$ cat src/rtl/alu_pkg.sv
// Shared op encoding and status-flag type for the pipelined ALU.
package alu_pkg;

  localparam logic [1:0] OP_AND = 2'b00;
  localparam logic [1:0] OP_OR  = 2'b01;
  localparam logic [1:0] OP_ADD = 2'b10;
  localparam logic [1:0] OP_CMP = 2'b11;

  localparam int INV_BIT = 2;

  typedef struct packed {
    logic zero;
    logic carry;
    logic ovf;
  } flags_t;

endpackage

$ cat src/rtl/alu_core.sv
// Combinational ALU datapath: (a, b, f) -> y and, with ALU_PIPE_FLAGS_EN, status flags.
module alu_core
  import alu_pkg::*;
#(
  parameter int WIDTH = 8
) (
  input  logic [WIDTH-1:0] a,
  input  logic [WIDTH-1:0] b,
  input  logic [2:0]       f,
  output logic [WIDTH-1:0] y
`ifdef ALU_PIPE_FLAGS_EN
  ,
  output flags_t           flags
`endif
);

  logic [WIDTH-1:0] b_eff;
  logic             cin;

  assign b_eff = f[INV_BIT] ? ~b : b;
  assign cin   = f[INV_BIT];

  // Carry-out bit is only kept when flags are built.
`ifdef ALU_PIPE_FLAGS_EN
  logic [WIDTH:0] sum;
  assign sum = {1'b0, a} + {1'b0, b_eff} + {{WIDTH{1'b0}}, cin};
`else
  logic [WIDTH-1:0] sum;
  assign sum = a + b_eff + {{(WIDTH-1){1'b0}}, cin};
`endif

  always_comb begin
    y = '0;
    case (f[1:0])
      OP_AND:  y = a & b_eff;
      OP_OR:   y = a | b_eff;
      OP_ADD:  y = sum[WIDTH-1:0];
      OP_CMP:  y = {{(WIDTH-1){1'b0}}, f[INV_BIT] ? (a > b) : (a == b)};
      default: y = '0;
    endcase
  end

`ifdef ALU_PIPE_FLAGS_EN
  logic is_add;
  assign is_add      = (f[1:0] == OP_ADD);
  assign flags.zero  = (y == '0);
  assign flags.carry = is_add & sum[WIDTH];
  assign flags.ovf   = is_add & (a[WIDTH-1] == b_eff[WIDTH-1]) & (y[WIDTH-1] != a[WIDTH-1]);
`endif

endmodule

$ cat src/rtl/alu_pipe.sv
// Two-stage valid/ready ALU pipeline around alu_core.
// Define ALU_PIPE_FLAGS_EN to build the registered zero/carry/ovf flags; otherwise they are tied low.
module alu_pipe
  import alu_pkg::*;
#(
  parameter int WIDTH = 8
) (
  input  logic             clk,
  input  logic             rst,
  input  logic             in_valid,
  output logic             in_ready,
  input  logic [WIDTH-1:0] in_a,
  input  logic [WIDTH-1:0] in_b,
  input  logic [2:0]       in_f,
  output logic             out_valid,
  input  logic             out_ready,
  output logic [WIDTH-1:0] out_y,
  output logic             out_zero,
  output logic             out_carry,
  output logic             out_ovf
);

  localparam int STAGES = 2;

  logic [STAGES:1]  vld_pipe;
  logic             s1_adv, s2_adv;
  logic [WIDTH-1:0] s1_a, s1_b, y_c;
  logic [2:0]       s1_f;

  // A stage may take a new beat when it is empty or its contents move on this cycle.
  assign s2_adv    = !vld_pipe[2] || out_ready;
  assign s1_adv    = !vld_pipe[1] || s2_adv;
  assign in_ready  = s1_adv;
  assign out_valid = vld_pipe[2];

  always_ff @(posedge clk) begin
    if (rst) begin
      vld_pipe <= '0;
    end else begin
      if (s1_adv) vld_pipe[1] <= in_valid;
      if (s2_adv) vld_pipe[2] <= vld_pipe[1];
    end
  end

  always_ff @(posedge clk) begin
    if (s1_adv && in_valid) begin
      s1_a <= in_a;
      s1_b <= in_b;
      s1_f <= in_f;
    end
  end

`ifdef ALU_PIPE_FLAGS_EN
  flags_t flags_c, flags_q;
`endif

  alu_core #(.WIDTH(WIDTH)) u_core (
    .a     (s1_a),
    .b     (s1_b),
    .f     (s1_f),
    .y     (y_c)
`ifdef ALU_PIPE_FLAGS_EN
    ,
    .flags (flags_c)
`endif
  );

  always_ff @(posedge clk) begin
    if (rst)                        out_y <= '0;
    else if (s2_adv && vld_pipe[1]) out_y <= y_c;
  end

`ifdef ALU_PIPE_FLAGS_EN
  always_ff @(posedge clk) begin
    if (rst)                        flags_q <= '0;
    else if (s2_adv && vld_pipe[1]) flags_q <= flags_c;
  end

  assign out_zero  = flags_q.zero;
  assign out_carry = flags_q.carry;
  assign out_ovf   = flags_q.ovf;
`else
  assign out_zero  = 1'b0;
  assign out_carry = 1'b0;
  assign out_ovf   = 1'b0;
`endif

endmodule

$ cat config.mk
export PLATFORM = asap7
export DESIGN_NAME = alu_pipe
export DESIGN_NICKNAME = d
export VERILOG_FILES = /design/src/rtl/alu_pkg.sv /design/src/rtl/alu_core.sv /design/src/rtl/alu_pipe.sv
export SDC_FILE = /design/constraint.sdc
export NUM_CORES = 1
export LEC_CHECK = 0
export BUFFER_PORTS_ARGS = -buffer_cell BUFx4_ASAP7_75t_R
export CAP_MARGIN = 20
export CORE_UTILIZATION = 62
export CORNER = BC
export DETAILED_ROUTE_END_ITERATION = 10
export PLACE_DENSITY = 0.87
export SETUP_SLACK_MARGIN = 5.0
export SLEW_MARGIN = 5
export SYNTH_ARGS = -nofsm -noshare
export SYNTH_HDL_FRONTEND = slang
export SYNTH_SLANG_ARGS = --single-unit
$ cat constraint.sdc
# times in ps, capacitances in fF
create_clock -name clk -period 365 [get_ports clk]
set_input_delay 36.5 -clock clk [delete_from_list [all_inputs] [get_ports clk]]
set_output_delay 36.5 -clock clk [all_outputs]
set_load 1 [all_outputs]
==> results.md, run 1 <==
* HP Class: in -> reg
* Critical Path Fanout Max at 13
* Die ar. at 83.0 sq um
* Die width at 9.11 um
* Most frequent cells in the layout: BUFx4 (32), INVx1 (29), DFFHQNx1 (29), AO21x1 (24), NOR2x1 (21)
* RD Place Congestion at around 0.5
* Post-route ant nets at 0
* Top_reg_cell synth: DFFHQNx1
* Max Cap Viol at 0
* I/O pins at 36
* Internal power at about 260 uW
* Post-Syn Area at 31.4 sq um
* Sw power at 139 uW
* Setup TNS at 0 ps
* Reg power frac at 0.395
* Status: finished clean
* Final Cycle Share at 0.742
* Skew final at roughly 2.3 ps
* CP Data Required Time at 394 ps
* Final min period at 271 ps
* Initial drt markers at between 40 and 50
* Total track usage at 0.0735
* Gate power share at 0.433
* Rel. slew slack at 0.597
* Maximum VDD drop at about 2.3 mV
* DR vias at roughly 2.0k
* Setup CP Type: reg -> reg
* Slew @ Worst Pin at 129 ps
* CP bufs+invs at 1
* CP dominant cell by count: NAND2x1
* Sw frac at 0.349
* # clock sinks at 29
* Site Rows at 26
* Cts repair resizes at 0
* Post-synthesis sequential area ratio at 0.270
* First-pass GRT wire length at 783 um
* Final WL at around 450 um
* Top cells by area, synth: DFFHQNx1 (27%), AO21x1 (6.7%), XNOR2x2 (6.1%), NOR2x1 (5.9%), NAND2x1 (4.7%)
* Slew Limit Fails at 0
* Crit path DAT at 299 ps
* Vias in the first global route at 1878
* First-pass DRT Iterations at 4
* Inserted Diodes at 0
* Top cell type's share of synthesized area at 0.270
* Remaining DRCs at 0
* Most common cell after layout, fill and taps aside: BUFx4
* Area of the multi-input gates at 19.1 sq um
* CTS tree: built
* Setup Viol. Count Final at 0
* Register bit total from synthesis at 29
* FMAX at between 3000 and 4000 MHz
* Crit path max-delay family: adder cells
* Root Buffer: BUFx2
* Setup bufs post-CTS at 0
* Layout cell share with drive strength beyond 1 at 0.353
* FF+latch area at 8.46 sq um
* Worst-path clk slew at 20 ps
* Pwr Density at 11400 nW/um^2
* # fillers at 263
* CTS HTree Levels at 2
* Synthesis Warnings at 1
* CP Launch Type: flop
* Overflow after GRT at 0
* Layout area overhead at 10.9%
* Critical path, cell by cell: BUFx3, XNOR2x1, FAx1, NAND2x1, MAJx2, NAND2x1, XNOR2x2, AO221x1, AND3x1
* CTS buffer count at 5
* DR WL/cell at ~1.4 um
* Vias per cell at 6.35
* Asr flop ratio synth at 0
* Slowest-stage cell, CP: DFFHQNx1
* Avg Cell Area, Syn at 0.125 sq um
* Post-CTS Hold Fix Bufs at 0
* Crit-path max cell delay at 58 ps
* HPWL after detailed placement at 358 um
* Cells after synthesis at 250
* Final hold vios at 0
* Worst Setup End Kind: flop
* Initial core utilization at 0.632
* Synth cell types at 40
* Clock latency on the worst-skew pair at between 30 and 40 ps
* NumNets Final at about 290
* Clk buf depth at 2
* Clock power share at 0.172
* Leading area contributor after synthesis: DFFHQNx1
* Largest net degree at the start of global routing at 39
* Core Area at 49.7 sq um
* RSZ-0062 raised after global routing: false
* Leakage at approximately 0.02 uW
* Final Total Pwr at 398 uW
* Die Y at 9.11 um
* IO Port Bufs at 32
routing by layer:
| metal | wire [um] | global-route usage | share of wire | vias up |
|---|---|---|---|---|
| M7 | 0 | 0 | 0 | - |
| M5 | 14 | 0.0188 | 0.031 | 0 |
| M2 | 181 | 0.164 | 0.40 | 1068 |
| M4 | 47 | 0.0319 | 0.10 | 17 |
| M6 | 0 | 0 | 0 | 0 |
| M1 | - | - | - | 861 |
| M3 | 208 | 0.142 | 0.46 | 93 |
logic make-up after synthesis:
family,count (synthesis),share of synthesized area
compound gates,76,0.295
simple gates,55,0.159
buf+inv,58,0.119
flops,29,0.270
fa+ha+maj,10,0.0465
xor+xnor,21,0.110
other cells,1,0.00139
cell type report:
cell class                      count  area share
Multi-Input combinational cell    162       0.550
Sequential cell                    29       0.243
Timing Repair Buffer               33      0.0964
Inverter                           35      0.0474
Tap cell                           52      0.0436
Clock buffer                        7      0.0159
Tie cell                            3     0.00377
stage by stage:
stage          instances  utilization  instance area, sq um  setup slack [ps]  hold WS, ps
3_5_place_dp         314        0.689                  34.2              92.6         40.4
5_1_grt              321        0.701                  34.8              83.1         11.3
2_1_floorplan        252            -                  31.4               109         38.2
6_report             321        0.701                  34.8              94.3         13.2
4_1_cts              321        0.701                  34.8              95.1         12.4
3_3_place_gp         314        0.689                  34.2              96.2         40.2
power groups by stage:
stage                     logic [uW]  clock network (uW)  registers (uW)
after global routing             179                73.0             159
after CTS                        172                69.4             158
after detailed placement         172                   0             162
after floorplan                  172                   0             147
final                            172                68.5             157
after global placement           171                   0             161
synth_stat cells, drive strengths merged, types with 3 or more instances:
cell type / count
XOR2: 4
XNOR2: 17
OA21: 5
AO21: 24
NOR2: 21
AND2: 4
AOI211: 4
AND3: 6
AOI22: 4
OAI22: 3
BUF: 23
DFFHQN: 29
AOI21: 9
OR3: 4
MAJ: 8
INV: 35
OA211: 8
AO221: 10
NAND2: 17
registers in the layout (all words and copies together), names as in the netlist:
signal    cells
s1_f          3
vld_pipe      2
s1_b          8
out_y         8
s1_a          8
final timing paths:
kind / slack (ps) / endpoint / start / depth (start not counted)
max reg2reg: 94 / out_y[6] / s1_f[2] / 9
max: 94 / out_y[6] / s1_f[2] / 9
min reg2reg: 41 / out_y[2] / out_y[2] / 1
min: 13 / out_y[0] / rst / 2
Power figures use the tool's default switching activity.
==> inputs of run 2 (changes only) <==
--- a/config.mk
+++ b/config.mk
@@ -5,12 +5,13 @@
 export SDC_FILE = /design/constraint.sdc
 export NUM_CORES = 1
 export LEC_CHECK = 0
+export ABC_AREA = 1
 export BUFFER_PORTS_ARGS = -buffer_cell BUFx4_ASAP7_75t_R
 export CAP_MARGIN = 20
-export CORE_UTILIZATION = 62
+export CORE_UTILIZATION = 57
 export CORNER = BC
 export DETAILED_ROUTE_END_ITERATION = 10
-export PLACE_DENSITY = 0.87
+export PLACE_DENSITY = 0.81
 export SETUP_SLACK_MARGIN = 5.0
 export SLEW_MARGIN = 5
 export SYNTH_ARGS = -nofsm -noshare
==> constraint.sdc (replaced) <==
# times in ps, capacitances in fF
create_clock -name clk -period 260 [get_ports clk]
set_input_delay 26 -clock clk [delete_from_list [all_inputs] [get_ports clk]]
set_output_delay 26 -clock clk [all_outputs]
set_load 1 [all_outputs]
==> run 2 against run 1 <==
Net effect: via count fell by 5.7%; sequential power up 31%; register-to-register slack got worse by 62 ps; clock power is 40% higher; die area shrank 0.22%; count of clock-buffer cells in the layout stayed put; clock skew fell by 0.26 ps; cell count is 2.8% higher; critical endpoint unchanged; largest cell class unchanged; highest routed layer unchanged.
==> results.md, run 2 <==
* Worst Setup End Kind: flop (unchanged)
* Largest net degree at the start of global routing at 25 (was 39)
* Vias per cell at 5.83 (was 6.35)
* Final Total Pwr at 520 uW (was 398 uW)
* Core Area at 49.7 sq um (unchanged)
* Avg Cell Area, Syn at 0.117 sq um (was 0.125 sq um)
* Leading area contributor after synthesis: DFFHQNx1 (unchanged)
* DR WL/cell at 1.28 um (was 1.41 um)
* First-pass GRT wire length at 739 um (was 783 um)
* Slew @ Worst Pin at 133 ps (was 129 ps)
* Pwr Density at 15600 nW/um^2 (was 11400 nW/um^2)
* # clock sinks at 29 (unchanged)
* CP startpoint: s1_b[1] (was s1_f[2])
* Total track usage at 0.0709 (was 0.0735)
* Crit path DAT at 256 ps (was 299 ps)
* Beginning of the worst hold path: in_b[7] (was rst)
* Most frequent cells in the layout: INVx1 (38), BUFx4 (32), DFFHQNx1 (29), NOR2x1 (27), AO21x1 (24) (was BUFx4 (32), INVx1 (29), DFFHQNx1 (29), AO21x1 (24), NOR2x1 (21))
* Maximum VDD drop at 2.97 mV (was 2.27 mV)
* CP dominant cell by count: AOI21x1 (was NAND2x1)
* Vias in the first global route at 1857 (was 1878)
* Slew Limit Fails at 0 (unchanged)
* Cts repair resizes at 0 (unchanged)
* Layout cell share with drive strength beyond 1 at 0.331 (was 0.353)
* Gate power share at 0.422 (was 0.433)
* CP Launch Type: flop (unchanged)
* I/O pins at 36 (unchanged)
* Worst-path clk slew at 20 ps (about the same)
* Root Buffer: BUFx2 (unchanged)
* Rel. slew slack at 0.583 (was 0.597)
* Post-CTS Hold Fix Bufs at 0 (unchanged)
* Sw frac at 0.350 (was 0.349)
* Die Y at 9.10 um (was 9.11 um)
* Max Cap Viol at 0 (unchanged)
* HPWL after detailed placement at 360 um (was 358 um)
* Clk buf depth at 2 (unchanged)
* Register bit total from synthesis at 29 (unchanged)
* Skew final at 2.08 ps (was 2.35 ps)
* Die width at 9.10 um (was 9.11 um)
* Top_reg_cell synth: DFFHQNx1 (unchanged)
* Post-route design area at 33.4 sq um (was 34.8 sq um)
* Final WL at 422 um (was 452 um)
* Final Cycle Share at 0.877 (was 0.742)
* # fillers at 283 (was 263)
* Setup Viol. Count Final at 0 (unchanged)
* RSZ-0062 raised after global routing: false (unchanged)
* Critical path, cell by cell: XOR2x2, NAND2x1, NAND2x1, AOI21x1, FAx1, AO21x1, AOI21x1, OAI21x1, AO21x1, AOI21x1 (was BUFx3, XNOR2x1, FAx1, NAND2x1, MAJx2, NAND2x1, XNOR2x2, AO221x1, AND3x1)
* Die ar. at 82.8 sq um (was 83.0 sq um)
* Top cell type's share of synthesized area at 0.294 (was 0.270)
* Cells after synthesis at 246 (was 250)
* Remaining DRCs at 0 (unchanged)
* Critical Path Fanout Max at 4 (was 13)
* Inserted Diodes at 0 (unchanged)
* Initial drt markers at 27 (was 47)
* Final min period at 228 ps (was 271 ps)
* CTS tree: built (unchanged)
* CTS buffer count at 5 (unchanged)
* Most common cell after layout, fill and taps aside: INVx1 (was BUFx4)
* NumNets Final at 303 (was 294)
* Inst Count DP at 322 (was 314)
* Clock latency on the worst-skew pair at 36 ps (was 35 ps)
* Top cells by area, synth: DFFHQNx1 (29%), NOR2x1 (8.2%), AO21x1 (7.3%), INVx1 (5.8%), NAND2x1 (5.8%) (was DFFHQNx1 (27%), AO21x1 (6.7%), XNOR2x2 (6.1%), NOR2x1 (5.9%), NAND2x1 (4.7%))
* CP Data Required Time at 288 ps (was 394 ps)
* Top-count cell post-synth: INVx1
* Synth cell types at 24 (was 40)
* Post-route ant nets at 0 (unchanged)
* Status: finished clean (unchanged)
* Site Rows at 26 (unchanged)
* DR vias at 1923 (was 2039)
* Placed Area at 32.7 sq um (was 34.2 sq um)
* Overflow after GRT at 0 (unchanged)
* Final std cells w/o fill at 330 (was 321)
* First-pass DRT Iterations at 3 (was 4)
* IO Port Bufs at 32 (unchanged)
* Asr flop ratio synth at 0 (unchanged)
* Worst hold slack at 8.09 ps (was 13.2 ps)
* FF-to-FF Start: s1_b[1] (was s1_f[2])
* Post-Syn Area at 28.8 sq um (was 31.4 sq um)
* Leakage at 0.0208 uW (was 0.0203 uW)
* Reg power frac at 0.394 (was 0.395)
* Post-synthesis sequential area ratio at 0.294 (was 0.270)
* CP bufs+invs at 0 (was 1)
* Layout area overhead at 16.1% (was 10.9%)
* Slowest-stage cell, CP: DFFHQNx1 (unchanged)
* RD Place Congestion at 0.504 (was 0.505)
* CTS HTree Levels at 2 (unchanged)
* Sw power at 182 uW (was 139 uW)
* HP Class: in -> reg (unchanged)
* Setup TNS at 0 ps (unchanged)
* Clock power share at 0.185 (was 0.172)
* FMAX at 4380 MHz (was 3690 MHz)
* Synth cell count leaders: INVx1 (38), DFFHQNx1 (29), NOR2x1 (27), AO21x1 (24), NAND2x1 (19) (was DFFHQNx1 (29), INVx1 (29), AO21x1 (24), NOR2x1 (21), NAND2x1 (17))
* Crit-path max cell delay at 52 ps (was 58 ps)
* Synthesis Warnings at 1 (unchanged)
* Final hold vios at 0 (unchanged)
* Internal power at 338 uW (was 259 uW)
* Initial core utilization at 0.579 (was 0.632)
* Setup bufs post-CTS at 0 (unchanged)
* Crit path max-delay family: compound AO/OA/AOI/OAI gates (was adder cells)
* Setup CP Type: reg -> reg (unchanged)
* Largest registers: out_y x8, s1_a x8, s1_b x8 (unchanged)
-- run 2: metrics by stage --
stage / setup WS [ps] / utilization
after floorplan: 32.7 / -
after global placement: 35.6 / 0.659
after detailed placement: 30.4 / 0.659
after CTS: 32.5 / 0.671
after global routing: 21.7 / 0.672
final: 31.9 / 0.672
-- run 2: area by class of cell --
class                      instances  area [sq um]  area share
clock buffer                       7         0.554      0.0166
tap                               52          1.52      0.0454
sequential                        29          8.46       0.253
timing repair buffer              36          3.60       0.108
multi-input combinational        165          17.5       0.523
inverter                          38          1.66      0.0498
tie                                3         0.131     0.00393
-- run 2: path summary, 6_finish.rpt --
path / depth (start not counted) / slack (ps) / to
min reg2reg: 1 / 42 / out_y[2]
min: 2 / 8 / s1_b[7]
max: 10 / 32 / out_y[6]
max reg2reg: 10 / 32 / out_y[6]
-- run 2: cells by family (layout without fill, tap and decap cells) --
| group | Yosys count | in the layout | share of synthesized area |
|---|---|---|---|
| adders and majority gates | 6 | 6 | 0.0325 |
| xor gates and xnor gates | 17 | 17 | 0.0958 |
| DFF | 29 | 29 | 0.294 |
| AOI/OAI and AO/OA | 68 | 68 | 0.251 |
| and+or+nand+nor | 74 | 74 | 0.228 |
| other | 1 | 3 | 0.00152 |
| buffers and inverters | 51 | 81 | 0.0974 |
-- run 2: power groups by stage --
stage,Clock (uW),Sequential [uW],Combinational (uW)
detailed placement,0,211,220
global placement,0,210,217
global route,102,206,229
finish,95.9,205,219
floorplan,0,207,196
CTS,97.9,205,220
-- run 2: layer usage --
metal	up-vias	routed length (um)	global-route usage
M5	0	14	0.0247
M6	0	0	0
M4	17	42	0.0385
M2	996	167	0.141
M1	840	-	-
M3	70	198	0.141
M7	-	0	0
-- run 2: worst register-to-register path, stage delays in order (launching register included) --
cell and delay [ps]:
DFFHQNx1 52, XOR2x2 34, NAND2x1 15, NAND2x1 10
AOI21x1 15, FAx1 25, AO21x1 22, AOI21x1 12
OAI21x1 8, AO21x1 18, AOI21x1 9
==> inputs of run 3 (changes only) <==
--- a/config.mk
+++ b/config.mk
@@ -5,13 +5,12 @@
 export SDC_FILE = /design/constraint.sdc
 export NUM_CORES = 1
 export LEC_CHECK = 0
-export ABC_AREA = 1
 export BUFFER_PORTS_ARGS = -buffer_cell BUFx4_ASAP7_75t_R
 export CAP_MARGIN = 20
-export CORE_UTILIZATION = 57
+export CORE_UTILIZATION = 58
 export CORNER = BC
 export DETAILED_ROUTE_END_ITERATION = 10
-export PLACE_DENSITY = 0.81
+export PLACE_DENSITY = 0.82
 export SETUP_SLACK_MARGIN = 5.0
 export SLEW_MARGIN = 5
 export SYNTH_ARGS = -nofsm -noshare
==> constraint.sdc (replaced) <==
# times in ps, capacitances in fF
create_clock -name clk -period 240 [get_ports clk]
set_input_delay 24 -clock clk [delete_from_list [all_inputs] [get_ports clk]]
set_output_delay 24 -clock clk [all_outputs]
set_load 1 [all_outputs]
==> run 3 against run 2 <==
Net effect: the flow now finishes with violations (setup timing); final area rose by 12%; cell count up 6.4%; routed wire length up 20%; register-to-register slack worse by 34 ps; first-iteration DRC count increased by 110%; clock skew grew 1.0 ps; critical endpoint unchanged; largest cell class unchanged.
==> results.md, run 3 (synthesis results as in run 1) <==
* CTS HTree Levels at 2 (unchanged)
* Root Buffer: BUFx2 (unchanged)
* RR Endpoint: out_y[6] (unchanged)
* Reg2reg path depth at 11 (was 10)
* Final worst slack at -2.15 ps (was 31.9 ps)
* Util after Layout at 0.732 (was 0.672)
* First-pass GRT wire length at 898 um (was 739 um)
* FF-to-FF setup slack at -2 ps (was 32 ps)
* Slew @ Worst Pin at 76.1 ps (was 133 ps)
* RSZ-0062 raised after global routing: true (was false)
* Wl on M2 at 200 um (was 167 um)
* Die Y at 9.35 um (was 9.10 um)
* Rel. slew slack at 0.762 (was 0.583)
* I/O pins at 36 (unchanged)
* First-pass DRT Iterations at 4 (was 3)
* Cts repair resizes at 0 (unchanged)
* IO Port Bufs at 32 (unchanged)
* Final min period at 242 ps (was 228 ps)
* Leakage at 0.0226 uW (was 0.0208 uW)
* Worst hold slack at 3.02 ps (was 8.09 ps)
* Most frequent cells in the layout: BUFx4 (32), INVx1 (29), BUFx3 (29), DFFHQNx1 (27), AO21x1 (24) (was INVx1 (38), BUFx4 (32), DFFHQNx1 (29), NOR2x1 (27), AO21x1 (24))
* Layout cell share with drive strength beyond 1 at 0.425 (was 0.331)
* Pwr Density at 17000 nW/um^2 (was 15600 nW/um^2)
* NumNets Final at 324 (was 303)
* Die ar. at 87.5 sq um (was 82.8 sq um)
* Failing checks: setup timing
* Crit path DAT at 272 ps (was 256 ps)
* Final Cycle Share at 1.01 (was 0.877)
* Clk buf depth at 2 (unchanged)
* DP Worst Slack at -9.04 ps (was 30.4 ps)
* Maximum VDD drop at 3.60 mV (was 2.97 mV)
* FMAX at 4130 MHz (was 4380 MHz)
* Most common cell after layout, fill and taps aside: BUFx4 (was INVx1)
* Critical Path Fanout Max at 4 (unchanged)
* FF-to-FF Start: s1_f[2] (was s1_b[1])
* HP Class: in -> reg (unchanged)
* Skew final at 3.10 ps (was 2.08 ps)
* Critical path, cell by cell: BUFx3, XNOR2x2, NOR2x1, AOI21x1, FAx1, NAND2x1, MAJx2, NAND2x1, XNOR2x2, AO221x1, AND3x1 (was XOR2x2, NAND2x1, NAND2x1, AOI21x1, FAx1, AO21x1, AOI21x1, OAI21x1, AO21x1, AOI21x1)
* CTS buffer count at 5 (unchanged)
* DR WL/cell at 1.45 um (was 1.28 um)
* Worst-path clk slew at 21 ps (was 20 ps)
* Setup Viol. Count Final at 1 (was 0)
* HPWL after detailed placement at 412 um (was 360 um)
* Final WL at 508 um (was 422 um)
* Largest net degree at the start of global routing at 18 (was 25)
* # fillers at 275 (was 283)
* Post-route design area at 37.5 sq um (was 33.4 sq um)
* Slew Limit Fails at 0 (unchanged)
* Site Rows at 26 (unchanged)
* Initial drt markers at 57 (was 27)
* DR vias at 2204 (was 1923)
* CP Data Required Time at 270 ps (was 288 ps)
* Final hold vios at 0 (unchanged)
* Inserted Diodes at 0 (unchanged)
* Remaining DRCs at 0 (unchanged)
* Largest registers: out_y x8, s1_a x8, s1_b x8 (unchanged)
* Total track usage at 0.0787 (was 0.0709)
* Clock latency on the worst-skew pair at 37 ps (was 36 ps)
* Min-Delay Endpoint: s1_f[0] (was s1_b[7])
* CP Launch Type: flop (unchanged)
* Post-route ant nets at 0 (unchanged)
* M3 wire len at 247 um (was 198 um)
* Core Area at 51.2 sq um (was 49.7 sq um)
* Overflow after GRT at 0 (unchanged)
* # clock sinks at 29 (unchanged)
* Vias in the first global route at 2110 (was 1857)
* Beginning of the worst hold path: in_f[0] (was in_b[7])
* Placed Area at 36.7 sq um (was 32.7 sq um)
* CTS tree: built (unchanged)
* Initial core utilization at 0.613 (was 0.579)
* DR WL M4 at 42 um (unchanged)
* Max Cap Viol at 0 (unchanged)
* Crit-path max cell delay at 44 ps (was 52 ps)
* Die width at 9.35 um (was 9.10 um)
* Hold Path Depth at 2 (unchanged)
* Status: finished with violations (was finished clean)
* Setup CP Type: reg -> reg (unchanged)
* Setup TNS at -2.15 ps (was 0 ps)
* Slowest-stage cell, CP: DFFHQNx1 (unchanged)
* RD Place Congestion at 0.506 (was 0.504)
* Layout area overhead at 19.5% (was 16.1%)
* Worst Setup End Kind: flop (unchanged)
* Vias per cell at 6.28 (was 5.83)
run 3: layout make-up:
type / instances / area [sq um] / area share
multi-input cells: 162 / 19.1 / 0.510
flip-flops and latches: 29 / 8.49 / 0.226
repair buffers: 63 / 6.02 / 0.161
inverters: 35 / 1.65 / 0.0440
well taps: 52 / 1.52 / 0.0405
clock buffers: 7 / 0.554 / 0.0148
tie cells: 3 / 0.131 / 0.00350
run 3: worst max path at each step:
stage | startpoint | end | cells past startpoint
floorplan | s1_a[1] | out_y[6] | 11
global placement | s1_f[2] | out_y[6] | 11
detailed placement | s1_f[2] | out_y[6] | 11
CTS | s1_f[2] | out_y[6] | 11
global route | s1_f[2] | out_y[6] | 11
finish | s1_f[2] | out_y[6] | 11
run 3: metrics by stage:
step / power [uW] / cells
floorplan: 486 / 252
global placement: 533 / 341
detailed placement: 537 / 341
CTS: 640 / 350
global route: 661 / 351
finish: 639 / 351
run 3: where the power goes:
group          internal [uW]  switching (uW)
clock network           43.3            63.0
logic                    173             135
registers                202            22.7
run 3: worst max-delay path: cells and delay by family, from the launching register on:
kind	cells	cell delay, ps
AND/OR/NAND/NOR	4	47
flip-flops	1	44
adder cells (fa/ha/maj)	2	49
buffers and inverters	1	18
XOR/XNOR	2	48
AO/OA/AOI/OAI	2	28
run 3: timing repair:
item                                    in CTS  in global routing
hold buffers                                 1                  0
hold endpoints to repair                     3                  0
setup buffers                                1                  1
pin swaps                                    5                  2
endpoints found under the setup margin       1                  3
run 3: metal layers:
metal | track usage | share of wire | vias up
M7 | 0 | 0 | -
M6 | 0 | 0 | 0
M5 | 0.0255 | 0.035 | 0
M4 | 0.0300 | 0.083 | 17
M3 | 0.154 | 0.49 | 112
M2 | 0.173 | 0.39 | 1155
M1 | - | - | 920
